### config.mk
export PLATFORM = ihp-sg13g2
export DESIGN_NAME = fp16_to_fp8_packer
export DESIGN_NICKNAME = d
export VERILOG_FILES = /design/src/rtl/fp16_to_fp8_packer.sv
export SDC_FILE = /design/constraint.sdc
export NUM_CORES = 1
export LEC_CHECK = 0
export ABC_AREA = 0
export BUFFER_PORTS_ARGS = -buffer_cell sg13g2_buf_4
export CORE_UTILIZATION = 35
export DETAILED_ROUTE_END_ITERATION = 8
export GPL_TIMING_DRIVEN = 0
export PLACE_DENSITY = 0.54
export SLEW_MARGIN = 20
export SYNTH_ARGS = -nofsm -noshare
export SYNTH_HDL_FRONTEND = slang
export SYNTH_SLANG_ARGS = --single-unit
export TNS_END_PERCENT = 1
### constraint.sdc
create_clock -name clk -period 6.7 [get_ports clk]
set_clock_uncertainty 0.1 [all_clocks]
set_input_delay 0.67 -clock clk [delete_from_list [all_inputs] [get_ports clk]]
set_output_delay 0.67 -clock clk [all_outputs]
set_load 0.01 [all_outputs]
### src/rtl/fp16_to_fp8_packer.sv
// Four-lane FP16 -> FP8 (E4M3 / E5M2) converter with round-to-nearest-even.
// Two-stage valid/ready pipeline (unpack/align, round/pack) plus an overflow-lane counter.
module fp16_to_fp8_packer (
  input  logic        clk,
  input  logic        rst,
  input  logic        in_valid,
  output logic        in_ready,
  input  logic [63:0] in_data,
  input  logic        e5m2mode,
  input  logic        sat,
  output logic        out_valid,
  input  logic        out_ready,
  output logic [31:0] out_data,
  output logic [3:0]  out_flags,
  input  logic        clr_stats,
  output logic [15:0] ovf_count
);
  localparam int unsigned LANES = 4;

  // Aligned lane: kept magnitude bits, guard/sticky, and the exponent base they sit on
  typedef struct packed {
    logic       sign;
    logic       nan;
    logic       inf;
    logic       zero;
    logic [4:0] ebase;
    logic [3:0] kept;
    logic       guard;
    logic       sticky;
  } lane_t;

  // Normalise the FP16 value, then shift its significand to the FP8 mantissa grid.
  // Results below min normal get extra right shift, which yields the subnormal encoding.
  function automatic lane_t unpack_lane(input logic [15:0] h, input logic e5);
    lane_t       r;
    logic [4:0]  ef;
    logic [9:0]  mf;
    logic [10:0] sig;
    logic [15:0] wide;
    int          ex;
    int          te;
    int          sh;
    r      = '0;
    ef     = h[14:10];
    mf     = h[9:0];
    r.sign = h[15];
    sig    = {1'b1, mf};
    ex     = int'(ef) - 15;
    if (ef == 5'd31) begin
      r.nan = (mf != 10'd0);
      r.inf = (mf == 10'd0);
    end else if (ef == 5'd0) begin
      if (mf == 10'd0) begin
        r.zero = 1'b1;
      end else begin
        sig = '0;
        ex  = 0;
        for (int p = 0; p < 10; p++) begin
          if (mf[p]) begin
            sig = 11'(mf) << (10 - p);
            ex  = p - 24;
          end
        end
      end
    end
    if (!r.nan && !r.inf && !r.zero) begin
      te = ex + (e5 ? 15 : 7);
      sh = (e5 ? 8 : 7) + ((te < 1) ? (1 - te) : 0);
      if (sh > 12) sh = 12;
      wide     = 16'({sig, 12'd0} >> sh);
      r.kept   = wide[15:12];
      r.guard  = wide[11];
      r.sticky = |wide[10:0];
      r.ebase  = (te > 1) ? 5'(te - 1) : 5'd0;
    end
    return r;
  endfunction

  // Round and pack; returns {byte, nan, overflow, underflow, inexact}.
  // Mantissa carry ripples into the exponent field by plain addition.
  function automatic logic [11:0] pack_lane(input lane_t l, input logic e5, input logic st);
    logic [8:0] code;
    logic [6:0] maxc;
    logic       rup;
    logic       ovf;
    logic       unf;
    logic       inx;
    logic [7:0] b;
    maxc = e5 ? 7'h7B : 7'h7E;
    rup  = l.guard & (l.sticky | l.kept[0]);
    code = (e5 ? (9'(l.ebase) << 2) : (9'(l.ebase) << 3)) + 9'(l.kept) + 9'(rup);
    ovf  = l.inf | (!l.nan && (code > 9'(maxc)));
    unf  = !l.nan && !l.inf && !l.zero && (code == 9'd0);
    inx  = !l.nan && (ovf | unf | l.guard | l.sticky);
    if (l.nan)     b = {l.sign, 7'h7F};
    else if (ovf)  b = {l.sign, st ? maxc : (e5 ? 7'h7C : 7'h7F)};
    else           b = {l.sign, code[6:0]};
    return {b, l.nan, ovf, unf, inx};
  endfunction

  logic                   s1_valid;
  lane_t [LANES-1:0]      s1_lane;
  logic                   s1_e5;
  logic                   s1_sat;
  logic [2:0]             s2_novf;
  logic                   s1_adv;
  logic                   s2_adv;
  lane_t [LANES-1:0]      up_lane;
  logic [LANES-1:0][11:0] pk_res;
  logic [31:0]            pk_data;
  logic [3:0]             pk_flags;
  logic [2:0]             pk_novf;
  logic [16:0]            ovf_sum;

  assign s2_adv   = !out_valid || out_ready;
  assign s1_adv   = !s1_valid || s2_adv;
  assign in_ready = s1_adv;
  assign ovf_sum  = 17'(ovf_count) + 17'(s2_novf);

  always_comb begin
    for (int i = 0; i < LANES; i++) begin
      up_lane[i] = unpack_lane(in_data[16*i +: 16], e5m2mode);
      pk_res[i]  = pack_lane(s1_lane[i], s1_e5, s1_sat);
    end
  end

  // Merge lane results into the output beat
  always_comb begin
    pk_data  = '0;
    pk_flags = '0;
    pk_novf  = '0;
    for (int i = 0; i < LANES; i++) begin
      pk_data[8*i +: 8] = pk_res[i][11:4];
      pk_flags          = pk_flags | pk_res[i][3:0];
      pk_novf           = pk_novf + 3'(pk_res[i][2]);
    end
  end

  always_ff @(posedge clk) begin
    if (rst) begin
      s1_valid  <= 1'b0;
      s1_lane   <= '0;
      s1_e5     <= 1'b0;
      s1_sat    <= 1'b0;
      out_valid <= 1'b0;
      out_data  <= '0;
      out_flags <= '0;
      s2_novf   <= '0;
      ovf_count <= '0;
    end else begin
      if (s1_adv) begin
        s1_valid <= in_valid;
        if (in_valid) begin
          s1_lane <= up_lane;
          s1_e5   <= e5m2mode;
          s1_sat  <= sat;
        end
      end
      if (s2_adv) begin
        out_valid <= s1_valid;
        if (s1_valid) begin
          out_data  <= pk_data;
          out_flags <= pk_flags;
          s2_novf   <= pk_novf;
        end
      end
      if (clr_stats)
        ovf_count <= '0;
      else if (out_valid && out_ready)
        ovf_count <= ovf_sum[16] ? 16'hFFFF : ovf_sum[15:0];
    end
  end
endmodule

After elaboration in Yosys (flattened, before gate mapping)

Cells that the tools add are included.

Shift operators: 4
Muxes and demuxes: 158
Reductions and logical operators: 80
Bitwise operators: 27
Add/sub/neg operators: 32
Equal/unequal tests: 4
Order comparisons: 16

Operator list:

| cell                                                                          | number |
|---|---|
| 32-bit two-way mux                                                            | 64 |
| 11-bit two-way mux                                                            | 56 |
| 32-bit by 5-bit adder with 32-bit output                                      | 4 |
| 32-bit by 2-bit > comparator with 1-bit output, second input constant         | 4 |
| 32-bit by 5-bit > comparator with 1-bit output, second input constant         | 4 |
| 32-bit by 2-bit less-than comparator with 1-bit output, second input constant | 4 |
| 23-bit by 32-bit >> shifter with 16-bit output                                | 4 |
| 2-bit by 32-bit subtractor with 32-bit output, first input constant           | 4 |
| 32-bit adder                                                                  | 3 |
| 7-bit two-way mux                                                             | 8 |
| 11-bit OR reduction                                                           | 4 |
| 10-bit logical NOT                                                            | 4 |
| 10-bit nonzero test                                                           | 4 |
| 8-bit by 4-bit adder with 9-bit output                                        | 4 |
| 9-bit by 1-bit adder with 9-bit output                                        | 4 |
| 9-bit by 7-bit > comparator with 1-bit output                                 | 4 |
| 9-bit logical NOT                                                             | 4 |
| 5-bit by 32-bit adder with 32-bit output                                      | 1 |
| 8-bit two-way mux                                                             | 4 |
| 1-bit logical AND                                                             | 29 |
| 1-bit logical NOT                                                             | 26 |
| 5-bit by 4-bit subtractor with 6-bit output, second input constant            | 4 |
| 5-bit equality test, second input constant                                    | 4 |
| 5-bit logical NOT                                                             | 4 |
| other kinds (17)                                                              | 66 |

Output and inout bits: 54
Flip-flop bits (word level): 119
Input bits: 71

Longest topological paths before layout

Gate-level depths: netlist (run 1).

Word-level depth: 23
Mapped depth: 22
Gate-level depth less buffers: 13

Worst setup path before layout (run 1)

No wires, ideal clock.

Kind: input to register
Start point: input in_data[59]
End point: register s1_lane[45] (netlist name)
Arrival time: 2755 ps
Library setup time: 119 ps
Path slack: 3726 ps
Required time: 6481 ps
Stages on the path: 20
Cell sequence: buf_8 -> or4_1 -> buf_4 -> nor4_2 -> a22oi_1 -> buf_4 -> xnor2_1 -> buf_4 -> or3_1 -> a22oi_1 -> a21o_1 -> buf_4 -> nand3_1 -> buf_4 -> buf_16 -> mux4_1 -> nand2_1 -> o21ai_1 -> nand4_1 -> a21o_1

Longest elaborated chain between the ends: 14
Elaborated cells between the ends (all ways): 27
Those cells by class: add/sub: 4; order compare: 2; eq/ne: 1; shift: 1; mux: 12; reduce/logical: 7

Ends and longest elaborated chain:

| what                                                                                                                           | line | text |
|---|---|---|
| from (decl)                                                                                                                    | 8    | `input logic [63:0] in_data,` |
| 5-bit by 4-bit subtractor with 6-bit output                                                                                    | 48   | `ex = int'(ef) - 15;` |
| 32-bit two-way mux                                                                                                             | 53   | `if (mf == 10'd0) begin` |
| 32-bit two-way mux                                                                                                             | 52   | `end else if (ef == 5'd0) begin` |
| 32-bit two-way mux                                                                                                             | 49   | `if (ef == 5'd31) begin` |
| 32-bit by 5-bit adder with 32-bit output                                                                                       | 67   | `te = ex + (e5 ? 15 : 7);` |
| 2-bit by 32-bit subtractor with 32-bit output / 32-bit by 2-bit less-than comparator with 1-bit output (equally long branches) | 68   | `sh = (e5 ? 8 : 7) + ((te < 1) ? (1 - te) : 0);` |
| 32-bit two-way mux                                                                                                             | 68   |  |
| 5-bit by 32-bit adder with 32-bit output                                                                                       | 68   |  |
| 32-bit by 5-bit > comparator with 1-bit output                                                                                 | 69   | `if (sh > 12) sh = 12;` |
| 32-bit two-way mux                                                                                                             | 69   |  |
| 32-bit two-way mux                                                                                                             | 66   | `if (!r.nan && !r.inf && !r.zero) begin` |
| 23-bit by 32-bit >> shifter with 16-bit output                                                                                 | 70   | `wide = 16'({sig, 12'd0} >> sh);` |
| 11-bit OR reduction                                                                                                            | 73   | `r.sticky = \|wide[10:0];` |
| 11-bit two-way mux (*)                                                                                                         | 66   |  |
| to (signal assigned)                                                                                                           | 154  | `s1_lane <= up_lane;` |
| to (decl)                                                                                                                      | 102  | `lane_t [LANES-1:0] s1_lane;` |

Mark *: on every way between the ends. The rest lies on a longest branch, timed or not. The select of a mux whose other input is x is not followed.
A chain may end at the register's enable or synchronous reset.

Worst setup path in the final report (run 1)

Start point: input in_data[33]
End point: register s1_lane[30] (netlist name)

Longest elaborated chain between the ends: 22
Elaborated cells between the ends (all ways): 46
Those cells by class: add/sub: 3; order compare: 2; shift: 1; mux: 32; reduce/logical: 8

Ends and longest elaborated chain:

| what                                                                                                                           | line | text |
|---|---|---|
| 32-bit two-way mux (9 in series)                                                                                               | 59   | `if (mf[p]) begin` |
| 32-bit two-way mux                                                                                                             | 53   |  |
| 32-bit two-way mux                                                                                                             | 52   |  |
| 32-bit two-way mux                                                                                                             | 49   |  |
| 32-bit by 5-bit adder with 32-bit output                                                                                       | 67   |  |
| 2-bit by 32-bit subtractor with 32-bit output / 32-bit by 2-bit less-than comparator with 1-bit output (equally long branches) | 68   |  |
| 32-bit two-way mux                                                                                                             | 68   |  |
| 32-bit adder                                                                                                                   | 68   |  |
| 32-bit by 5-bit > comparator with 1-bit output                                                                                 | 69   |  |
| 32-bit two-way mux                                                                                                             | 69   |  |
| 32-bit two-way mux                                                                                                             | 66   |  |
| 23-bit by 32-bit >> shifter with 16-bit output                                                                                 | 70   |  |
| 11-bit OR reduction                                                                                                            | 73   |  |
| 11-bit two-way mux (*)                                                                                                         | 66   |  |

Marked as above.

==> results.md, run 1 <==
- The buffering stage count on the worst path with inverters included is 11.
- Dividing the detail-routed wire length by the instance count gives 28.2 um.
- In this run the worst path has a maximum fanout of 8.
- The share of the core filled with cells is 41.6%.
- Setup repair after global routing left no endpoint under its margin.
- The remaining global-route overflow is 0.
- The die height is 307 um.
- After routing the design area is 30300 um2.
- After clock tree synthesis, the setup repair step added 0 buffers.
- The worst hold path class is register to register.
- After global routing, the most crowded layer is Metal2.
- The required time of the worst setup path is 6.83 ns.
- The detailed router finished its first iteration with 861 violations.
- The final hold violation count is 0.
- After layout, the worst path uses 56.1% of the clock period.
- The worst path meets setup with 2.94 ns of slack.
- Counting distinct cell types in the post-synthesis netlist gives 39.
- The highest clock rate is 266 MHz.
- In this run the biggest area consumer among cell types represents 22.6% of the synthesized area.
- The startpoint type of the worst setup path is an input port.
- The residual DRC count is 0.
- The leakage power is 2770 nW.
- The number of hold buffers added after CTS is 0.
- The post-synthesis sequential area ratio is 22.6%.
- At the end of the flow, the number of nets in the layout was 2601.
- The effective utilization at floorplan is 35.5%.
- Among cell families on the critical path, the largest total delay comes from buffers and inverters.
- The H-tree was split into 5 levels.
- The overall power after layout is 2.75 mW.
- The post-route non-filler standard cell count is 2537.
- The final max-slew violation count is 0.
- The global routing usage on Metal2 is 22.8%.
- The post-CTS resize count is 0.
- Of the cells placed in the final design, the portion with a size suffix greater than 1 is 11.2%.
- The number of CTS-inserted buffers is 49.
- The repair_antennas step left the layout with diodes totalling 0.
- The most prevalent standard cell on the critical path is buf_1.
- The setup TNS is 0 ns.
- Compared with the post-synthesis result, the final layout area differs by 17.4%.
- STA classifies the critical path endpoint as a register.
- OpenSTA, run right after detailed placement, puts the worst setup slack at 2.60 ns.
- Walking the worst path, the cells encountered are buf_8 > buf_1 > nor4_1 > and2_1 > buf_2 > o21ai_1 > buf_4 > a22oi_1 > buf_4 > buf_1 > and2_1 > nand4_1 > nand4_1 > buf_4 > buf_16 > buf_1 > buf_16 > buf_1 > mux2_1 > a22oi_1 > a21o_1 > o21ai_1 > a221oi_1.
- The category of the critical setup timing path is input port to register.
- The worst slew margin relative to its limit is 78.2%.
- Setup violations remaining at the end of the flow were counted as 0.
- The clock insertion delay at the later pin of the skew report is 0.37 ns.
- The placer congestion estimate is 0.505.
- The die outline area is 94000 um2.
- Entering global routing, the biggest net connects 17 pins.
- The cell count after synthesis is 2159.
- The stage delay of the slowest cell on the critical path is 0.38 ns.
- The top-level port count is 125.
- The detailed placement HPWL is 58400 um.
- The tree is rooted in a buf_8.
- The clock passes through at most 3 buffers.
- The number of global-route vias before repair is 16109.
- Global routing consumed, on the Metal3 layer, 16.6% of the routing resources.
- On the final layout, the worst hold slack is 0.187 ns.
- The initial antenna violation count is 0.
- The clock transition at the registers of the reported paths is 0.03 ns.
- Ranked by total cell area, the synthesized netlist is headed by dfrbpq_1 23%, o21ai_1 7.9%, a21oi_1 7.7%.
- The largest individual stage delay along the critical path comes from the cell nor4_1.
- The number of placed instances, taps included, is 2479.
- For this run, global-route usage on Metal4 was measured as 0.249%.
- The via count is 16087.
- After synthesis, the most frequently instantiated cells are 231 x nor2_1, 226 x o21ai_1, 218 x a21oi_1, 184 x nand2_1, 180 x buf_1.
- The length of the first detailed-routing pass in iterations is 4.
- The flow ran to the end, but the final reports show violations.
- Subtracting the final worst setup slack from the clock period gives 3.76 ns.
- The total standard cell area after synthesis is 25800 um2.
- In this run the remaining antenna-violating nets after routing total 0.
- Global routing consumed, over all layers together, 9.78% of the routing resources.
- The first global-routing pass estimated 109000 um of wire.
- In this run the power density over the cells is 90.8 nW/um2.
- The most common cell in the synthesized netlist is nor2_1.
- The final reports fail on max-fanout violations.
- Buffers placed on the I/O ports in this run total 84.
- In this run the cell area measured after placement is 28800 um2.
- For the pin with the worst max-slew slack, the measured transition is 0.547 ns.
- The die is 307 um wide.
- Dividing the detail-routed via count by the number of cells gives 6.34.
- During tapcell insertion the tool placed 0 well taps.
- For this run, the number of Yosys warnings is 1.
- The max-capacitance violation count is 0.
- The register-to-register path setup slack is 3.34 ns.
- TritonCTS built the clock tree.
- The initialized floorplan defines 71 standard-cell rows.
- The overall routed net length is 71400 um.
- The count of state elements after synthesis is 119.
- Data arrives at the worst endpoint at 3.89 ns.
- The most instantiated flip-flop cell in the synthesis netlist is dfrbpq_1.
- The number of max-fanout violations in the final report was 1.
- The floorplan core area is 72800 um2.
- Counting every sink on the clock net gives 119.
- A synthesized cell averages 12.0 um2.
- Summed over all instances, the cell type with the most area after synthesis is dfrbpq_1.
- The worst-case IR drop observed on VDD is 4.03 mV.
[layer usage]
metal / routed length [um] / vias to the layer above
Metal1: - / 8121
Metal2: 34600 / 7464
Metal3: 33900 / 494
Metal4: 2790 / 8
Metal5: 100 / -
[worst paths after layout]
check             depth (start not counted)            to        start
setup / recovery                         23   s1_lane[30]  in_data[33]
hold / removal                            2   out_data[7]  s1_lane[14]
setup reg to reg                         17  out_flags[0]        s1_e5
hold reg to reg                           2   out_data[7]  s1_lane[14]
[worst reg2reg max path, stage by stage (launching register included)]
cell and delay [ns]:
dfrbpq_1 0.17, buf_2 0.16, buf_2 0.15, buf_1 0.23, buf_2 0.16, buf_1 0.19
buf_1 0.16, buf_1 0.20, nor2_1 0.07, a221oi_1 0.33, and3_1 0.19, a22oi_1 0.08
a21oi_1 0.10, buf_1 0.12, buf_1 0.19, a21oi_1 0.14, nor4_1 0.36, a21oi_1 0.14
[layout by cell type, fill, tap and decap left out, types with 45 or more instances in the layout]
| cell type | netlist | layout |
|---|---|---|
| mux2_1 | 66 | 66 |
| nor3_1 | 68 | 68 |
| buf_1 | 180 | 298 |
| buf_8 | 12 | 45 |
| tiehi | 1 | 119 |
| o21ai_1 | 226 | 226 |
| nor2_1 | 231 | 231 |
| a21oi_1 | 218 | 218 |
| xnor2_1 | 52 | 52 |
| a21o_1 | 49 | 49 |
| nor2b_1 | 45 | 45 |
| and2_1 | 50 | 50 |
| nand2_1 | 184 | 184 |
| buf_2 | 67 | 67 |
| a22oi_1 | 73 | 73 |
| nand3_1 | 86 | 86 |
| inv_1 | 100 | 109 |
| dfrbpq_1 | 119 | 119 |
| buf_4 | 37 | 121 |
[final cells by class]
cell class                      instances  area (um2)
Buffer                                301        2960
Clock buffer                           49        1500
Tie cell                              119         864
Inverter                              102         559
Fill cell                            4839       42500
Clock inverter                          9        49.0
Sequential cell                       119        5830
Multi-Input combinational cell       1636       16500
Timing Repair Buffer                  202        2080
[registers in the layout, summed over array words and instances (netlist names)]
signal,flops
out_flags,4
s1_sat,1
s1_lane,56
s2_novf,3
s1_valid,1
ovf_count,16
pk_res,4
out_valid,1
out_data,32
s1_e5,1
[report_power, final]
group / switching (mW) / internal (mW)
clock: 0.299 / 0.711
combinational: 0.405 / 0.304
sequential: 0.0166 / 1.02
total: 0.721 / 2.03
[cells by family (layout without fill, tap and decap cells)]
logic type | count (synthesis) | count (layout) | synth area share [%]
DFF | 119 | 119 | 22.6
muxes | 77 | 77 | 6.19
AOI/OAI and AO/OA | 611 | 611 | 23.6
other | 1 | 119 | 0.0281
and+or+nand+nor | 868 | 868 | 29.5
buffers and inverters | 403 | 663 | 13.6
xor gates and xnor gates | 80 | 80 | 4.50
Power figures use the tool's default switching activity.
==> run 2, diff against run 1 <==
- ABC_AREA: 0 -> 1
- clock period: 6.7 -> 3.8 ns (I/O delays scaled with it)
==> results.md, run 2 <==
- The run finished, with violations left.
- The checks that failed: max-fanout violations.
- The final worst-path cycle share is 86.0%.
- Dividing the synthesized area by the synthesized cell count gives 11.2 um2.
- Tap insertion was completed with 0 tapcells.
- Hold timing on the final database bottoms out at a slack of 0.113 ns.
- The largest registers in the layout are s1_lane x56, out_data x32, ovf_count x16.
- Synthesis instantiated 38 different standard cells from the library.
- The stage delay of the slowest cell on the critical path is 0.18 ns.
- The internal portion of total power is 3.50 mW.
- The highest clock rate is 306 MHz.
- Across all register-to-register paths, the minimum setup slack is 0.54 ns.
- Summed over its instances, the top area cell type makes up 25.9% of the synthesized netlist area.
- The slowest stage of the critical path belongs to the cell buf_1.
- For the worst setup path, the data required time is 3.93 ns.
- The remaining global-route overflow is 0.
- The starting DRC count in detailed routing is 824.
- The most frequent standard cell in the layout excluding fill and tap cells is nand2_1.
- The length of the first detailed-routing pass in iterations is 5.
- The cell accounting for the most synthesized area is dfrbpq_1.
- The register with the most flip-flops in the final layout is s1_lane.
- The worst slew margin relative to its limit is 82.9%.
- After synthesis, the most frequently instantiated cells are 373 x nand2_1, 217 x inv_1, 199 x a21oi_1, 184 x nor2_1, 177 x o21ai_1.
- The largest driver fanout on the critical path is 8.
- For this run, the register share of the synthesized area comes to 25.9%.
- Net switching is 26.7% of the power.
- The slew at the pin closest to its max-slew limit is 0.428 ns.
- Setup repair after global routing left no endpoint under its margin.
- STA classifies the critical path endpoint as a register.
- The flip-flop count of the largest register after layout is 56.
- The max-capacitance violation count is 0.
- The number of global-route vias before repair is 14167.
- The initial antenna violation count was 0.
- The worst hold path was traced through 3 stages.
- Once the clock tree was built, the setup fixing pass inserted 0 buffers.
- The number of max-fanout violations in the final report is 1.
- The length in cells of the worst reg-to-reg path is 20.
- The die height is 289 um.
- Input and output buffers added on the ports amount to 89.
- The initial utilization of the core area, before any placement, comes to 35.6%.
- In the final layout, the share of cells above drive strength 1 is 14.5%.
- The largest net degree at the start of global routing is 17.
- In the routed design, unresolved DRC markers number 0.
- The overall routed net length is 57200 um.
- The post-detailed-route count of antenna-violating nets is 0.
- The total standard cell area after synthesis is 22500 um2.
- The sequential fraction of design power is 38.5%.
- The maximum ir drop on the vdd rail is 3.47 mV.
- The number of diodes is 0.
- The clock group share of total power is 36.9%.
- The setup TNS is 0 ns.
- The detailed placement HPWL is 47500 um.
- Synthesis handed over a netlist of 2011 instances.
- The TritonCTS clock tree is built.
- The number of levels the H-tree was split into is 5.
- The first global-routing pass estimated 89900 um of wire.
- Hold repair after CTS inserted 0 buffers.
- The width of the chip is 289 um.
- The critical path is of the input port to register type.
- The number of CTS-inserted buffers is 49.
- After layout, the minimum clock period comes to 3.27 ns.
- The clock sink count is 119.
- Counting flops and latches in the post-synthesis netlist gives 119.
- Using the TritonRoute via totals, the vias-per-cell ratio works out to 5.87.
- The routed length per placed instance is 24.3 um.
- The combinational group share of total power is 24.6%.
- At the end of the flow, the number of nets in the layout was 2419.
- The most instantiated flip-flop cell in the synthesis netlist is dfrbpq_1.
- The routed layout has 13828 vias.
- The top cell types in the final layout, fill and taps aside, are 373 x nand2_1, 226 x inv_1, 199 x a21oi_1.
- Sorting the synthesized cells by area gives the leading types as dfrbpq_1 26%, nand2_1 12%, a21oi_1 8.0%.
- The post-CTS resize count is 0.
- For this run, the number of Yosys warnings is 1.
- The leakage power is 2370 nW.
- The worst setup path is launched from an input port.
- Global routing used 8.92% of the available tracks.
- The floorplan step defined a die boundary enclosing 83200 um2.
- From synthesis to final layout, the design area changed by 19.0%.
- Among the stages of the critical path, the cell type that occurs most often is nand2_1.
- After clock tree synthesis, the clock-pin slew on the worst setup and hold paths is 0.02 ns.
- The final hold violation count came to 0.
- The deepest clock path buffer count is 3.
- The library cell used as clock root buffer is buf_8.
- The worst hold path class is input port to register.
- Data arrives at the worst endpoint at 3.40 ns.
- The top-level port count is 125.
- Row generation in the floorplan step produced 66 rows.
- The ratio of total power to cell area is 179 nW/um2.
- The later pin in the worst-skew pair is clocked with a latency of 0.38 ns.
- The placer congestion estimate is 0.502.
- The count of endpoints failing setup in the final report is 0.
- The switching power is 1.27 mW.
- The cell with the most instances after synthesis is nand2_1.
- The floorplan core area is 63100 um2.
- The final max-slew violation count was 0.
run 2: power groups by stage:
stage | logic (mW) | registers [mW] | clock network (mW)
2_1_floorplan | 0.843 | 1.84 | 0
3_3_place_gp | 1.13 | 1.85 | 0
3_5_place_dp | 1.17 | 1.85 | 0
4_1_cts | 1.17 | 1.84 | 1.78
5_1_grt | 1.32 | 1.85 | 1.84
6_report | 1.18 | 1.84 | 1.76
run 2: critical path, delay by kind of cell:
family	cells	cell delay, ns
buf+inv	9	1.04
compound gates	3	0.31
simple gates	20	1.67
run 2: logic make-up after synthesis:
| family | count (synthesis) | share of synthesized area, % |
|---|---|---|
| DFF | 119 | 25.9 |
| xor gates and xnor gates | 53 | 3.42 |
| buffers and inverters | 380 | 13.1 |
| AOI/OAI and AO/OA | 484 | 21.1 |
| muxes | 4 | 0.323 |
| other | 1 | 0.0323 |
| and+or+nand+nor | 970 | 36.1 |
run 2: cell type report:
cell class | count | area [um2]
multi-input cells | 1511 | 13700
repair buffers | 168 | 1870
fillers | 4222 | 36300
inverters | 241 | 1390
plain buffers | 139 | 1560
flip-flops and latches | 119 | 5830
clock buffers | 49 | 1500
clock inverters | 9 | 49.0
tie cells | 119 | 864
run 2: path summary, 6_finish.rpt:
kind,start,to
setup / recovery,in_data[14],s1_lane[0]
hold / removal,in_valid,s1_valid
setup reg to reg,s1_e5,out_flags[0]
hold reg to reg,s1_lane[29],out_data[15]
run 2: stage by stage:
stage	total power [mW]	setup WS [ns]	area (um2)	utilization (%)	std cells
floorplan	2.69	1.11	23300	-	2129
global placement	2.98	0.688	24600	39.0	2218
detailed placement	3.02	0.203	25200	40.0	2297
CTS	4.79	0.567	26800	42.4	2355
global route	5.01	0.173	26800	42.4	2355
finish	4.78	0.532	26800	42.4	2355
run 2: per-layer routing:
metal / up-vias / wire length (um) / GRT usage, % / part of all wire [%]
Metal5: - / 27 / 0 / 0.047
Metal4: 8 / 1490 / 0.102 / 2.6
Metal3: 291 / 26600 / 15.1 / 47
Metal2: 6255 / 29000 / 21.0 / 51
Metal1: 7274 / - / - / -
==> run 3, diff against run 2 <==
- BUFFER_PORTS_ARGS: -buffer_cell sg13g2_buf_4 -> default
- DONT_BUFFER_PORTS: default -> 1
- PLACE_DENSITY: 0.54 -> 0.52
==> results.md, run 3 (synthesized netlist as in run 2, its figures left out) <==
- The initial antenna violation count came to 0.
- In this design, the largest share of critical-path delay is due to buffers and inverters.
- The slew at the pin closest to its max-slew limit is 0.377 ns.
- The worst register-to-register path ends at out_flags[0].
- The flip-flop count of the largest register after layout is 56.
- Adding up every negative setup slack in the final design gives 0 ns.
- The largest driver fanout on the critical path is 8.
- The max-capacitance violation count is 0.
- VDD sags by at most 4.10 mV.
- The total overflow left after global routing is 0.
- The startpoint identified for the worst hold timing path is in_data[63].
- The count of buffers added on input and output ports is 0.
- The final route contains 13484 vias.
- After floorplanning, the core was divided into 66 placement rows.
- The effective utilization at floorplan is 35.6%.
- In this run, CTS created clock tree buffers numbering 49.
- The inserted tap cell count is 0.
- Relative to the synthesized area, the layout overhead comes to 13.3%.
- The final max-slew violation count was 0.
- The first global-routing pass estimated 88600 um of wire.
- The startpoint type of the worst setup path is a register.
- The H-tree generated during clock tree synthesis spans 5 levels.
- Cells with a size suffix above 1 make up 11.2% of the layout.
- The detail route stage leaves a number of antenna-violating nets equal to 0.
- The post-CTS resize count is 0.
- The per-cell via count in the routed design is 5.95.
- Data on the critical path arrives at its endpoint at 3.39 ns.
- Pin placement for this block handled 125 I/O pins.
- The floorplan step set the die height to 289 um.
- Entering global routing, the biggest net connects 17 pins.
- The kind of end point of the critical path is a register.
- For this design, the slowest cell found on the critical path is buf_1.
- After clock tree synthesis, the clock-pin slew on the worst setup and hold paths is 0.03 ns.
- In this run the post-CTS setup repair buffer count came out at 0.
- The post-layout net count is 2330.
- CTS saw 119 sinks.
- The critical path goes through buf_2 > buf_2 > buf_1 > buf_1 > buf_2 > buf_1 > buf_1 > buf_1 > o21ai_1 > nor4_1 > nand3_1 > nand3_1 > nand2_1 > buf_1 > inv_1 > nand3_1 > o21ai_1 > nand3_1 > nor3_1 > nor2_1.
- The largest registers in the layout are s1_lane x56, out_data x32, ovf_count x16.
- The length of the first detailed-routing pass in iterations is 5.
- Routability-driven placement finished with a final weighted congestion of 0.502.
- The flow ran to the end, but the final reports show violations.
- The width of the chip is 289 um.
- For flop-to-flop paths, the worst setup slack is 0.55 ns.
- The most numerous cell type found on the critical path is buf_1.
- Setup repair after global routing left no endpoint under its margin.
- On the worst path, the slowest cell contributes a delay of 0.26 ns.
- In the layout the commonest cells are 373 x nand2_1, 226 x inv_1, 199 x a21oi_1.
- The register name with the most flops is s1_lane.
- The buffering stage count on the worst path with inverters included is 10.
- Power comes to 4.72 mW.
- The floorplan step defined a die boundary enclosing 83200 um2.
- The worst hold path class is input port to register.
- The highest clock rate is 307 MHz.
- The first routing iteration left 844 violations.
- The residual DRC count is 0.
- The routed length per placed instance is 25.1 um.
- The tightest hold margin is 0.0510 ns.
- TritonCTS built the clock tree.
- The instance count along the most critical hold path is 2.
- The reg-to-reg critical path startpoint is s1_e5.
- The final hold violation count is 0.
- After clock tree synthesis, the flow added hold-fix buffers numbering 0.
- The minimum clock period is 3.25 ns.
- The ratio of total power to cell area is 185 nW/um2.
- The most frequent standard cell in the layout excluding fill and tap cells is nand2_1.
- Data on the critical path is required at its endpoint by 3.94 ns.
- The region available for standard cell placement spans 63100 um2.
- The number of max-fanout violations in the final report was 1.
- The detailed placement HPWL is 47300 um.
- Setup violations remaining at the end of the flow were counted as 0.
- The number of global-route vias before repair was 13567.
- The clock insertion delay at the later pin of the skew report is 0.37 ns.
- Headroom to the max-slew limit came out at 85.0%.
- The length in cells of the worst reg-to-reg path is 20.
- The leakage power is 2420 nW.
- The longest clock path from root to sink contains 3 buffers.
- The overall routed net length is 56900 um.
- Global routing used 8.87% of the available tracks.
- The final critical path takes up 85.6% of the cycle.
- Before CTS, the worst setup slack after placement is 0.226 ns.
- The repair_antennas step left the layout with diodes totalling 0.
- Setup slack on the critical path of the routed design comes to 0.548 ns.
- The path with the worst hold slack has its endpoint at s1_lane[59].
- The checks that failed: max-fanout violations.
- The category of the critical setup timing path is register to register.
- The tree is rooted in a buf_8.
==> run 3: cell types whose count changed in the layout (fill, tap and decap cells not counted) <==
cell	before	now
buf_4	116	27
==> run 3: how the worst max path moves through the flow <==
stage          cells past startpoint  slack (ns)            to        start
2_1_floorplan                     31        1.11   s1_lane[30]  in_data[39]
3_3_place_gp                      22        0.70   s1_lane[15]     e5m2mode
3_5_place_dp                      34        0.23   s1_lane[30]  in_data[39]
4_1_cts                           20        0.59  out_flags[0]        s1_e5
5_1_grt                           33        0.21    s1_lane[0]   in_data[5]
6_report                          20        0.55  out_flags[0]        s1_e5
==> run 3: area by class of cell <==
| class | count | area, um2 |
|---|---|---|
| Fill cell | 4261 | 37600 |
| Multi-Input combinational cell | 1511 | 13700 |
| Sequential cell | 119 | 5830 |
| Buffer | 139 | 1560 |
| Clock buffer | 49 | 1500 |
| Inverter | 241 | 1390 |
| Tie cell | 119 | 864 |
| Timing Repair Buffer | 79 | 573 |
| Clock inverter | 9 | 49.0 |
==> run 3: per-stage QoR <==
step           instances  util (%)  area, um2
3_3_place_gp        2129      37.0      23300
2_1_floorplan       2129         -      23300
3_5_place_dp        2208      37.9      23900
5_1_grt             2266      40.4      25500
6_report            2266      40.4      25500
4_1_cts             2266      40.4      25500
==> run 3: where the power goes <==
group	switching, mW	total [mW]	internal [mW]
combinational	0.707	1.11	0.403
sequential	0.0455	1.85	1.80
clock	0.510	1.76	1.25
total	1.26	4.72	3.46
==> run 3: worst reg2reg max path: stages, from the launching register on <==
cell and delay [ns]:
dfrbpq_1 0.17, buf_2 0.15, buf_2 0.13, buf_1 0.26
buf_1 0.18, buf_2 0.12, buf_1 0.20, buf_1 0.15
buf_1 0.19, o21ai_1 0.15, nor4_1 0.23, nand3_1 0.14
nand3_1 0.08, nand2_1 0.05, buf_1 0.15, inv_1 0.09
nand3_1 0.08, o21ai_1 0.10, nand3_1 0.09, nor3_1 0.22
nor2_1 0.07
==> run 3: layer usage <==
| layer | wire, um | track usage, % | up-vias |
|---|---|---|---|
| Metal5 | 10 | 0 | - |
| Metal4 | 1390 | 0.0922 | 2 |
| Metal3 | 26500 | 15.0 | 277 |
| Metal2 | 29000 | 20.9 | 6112 |
| Metal1 | - | - | 7093 |
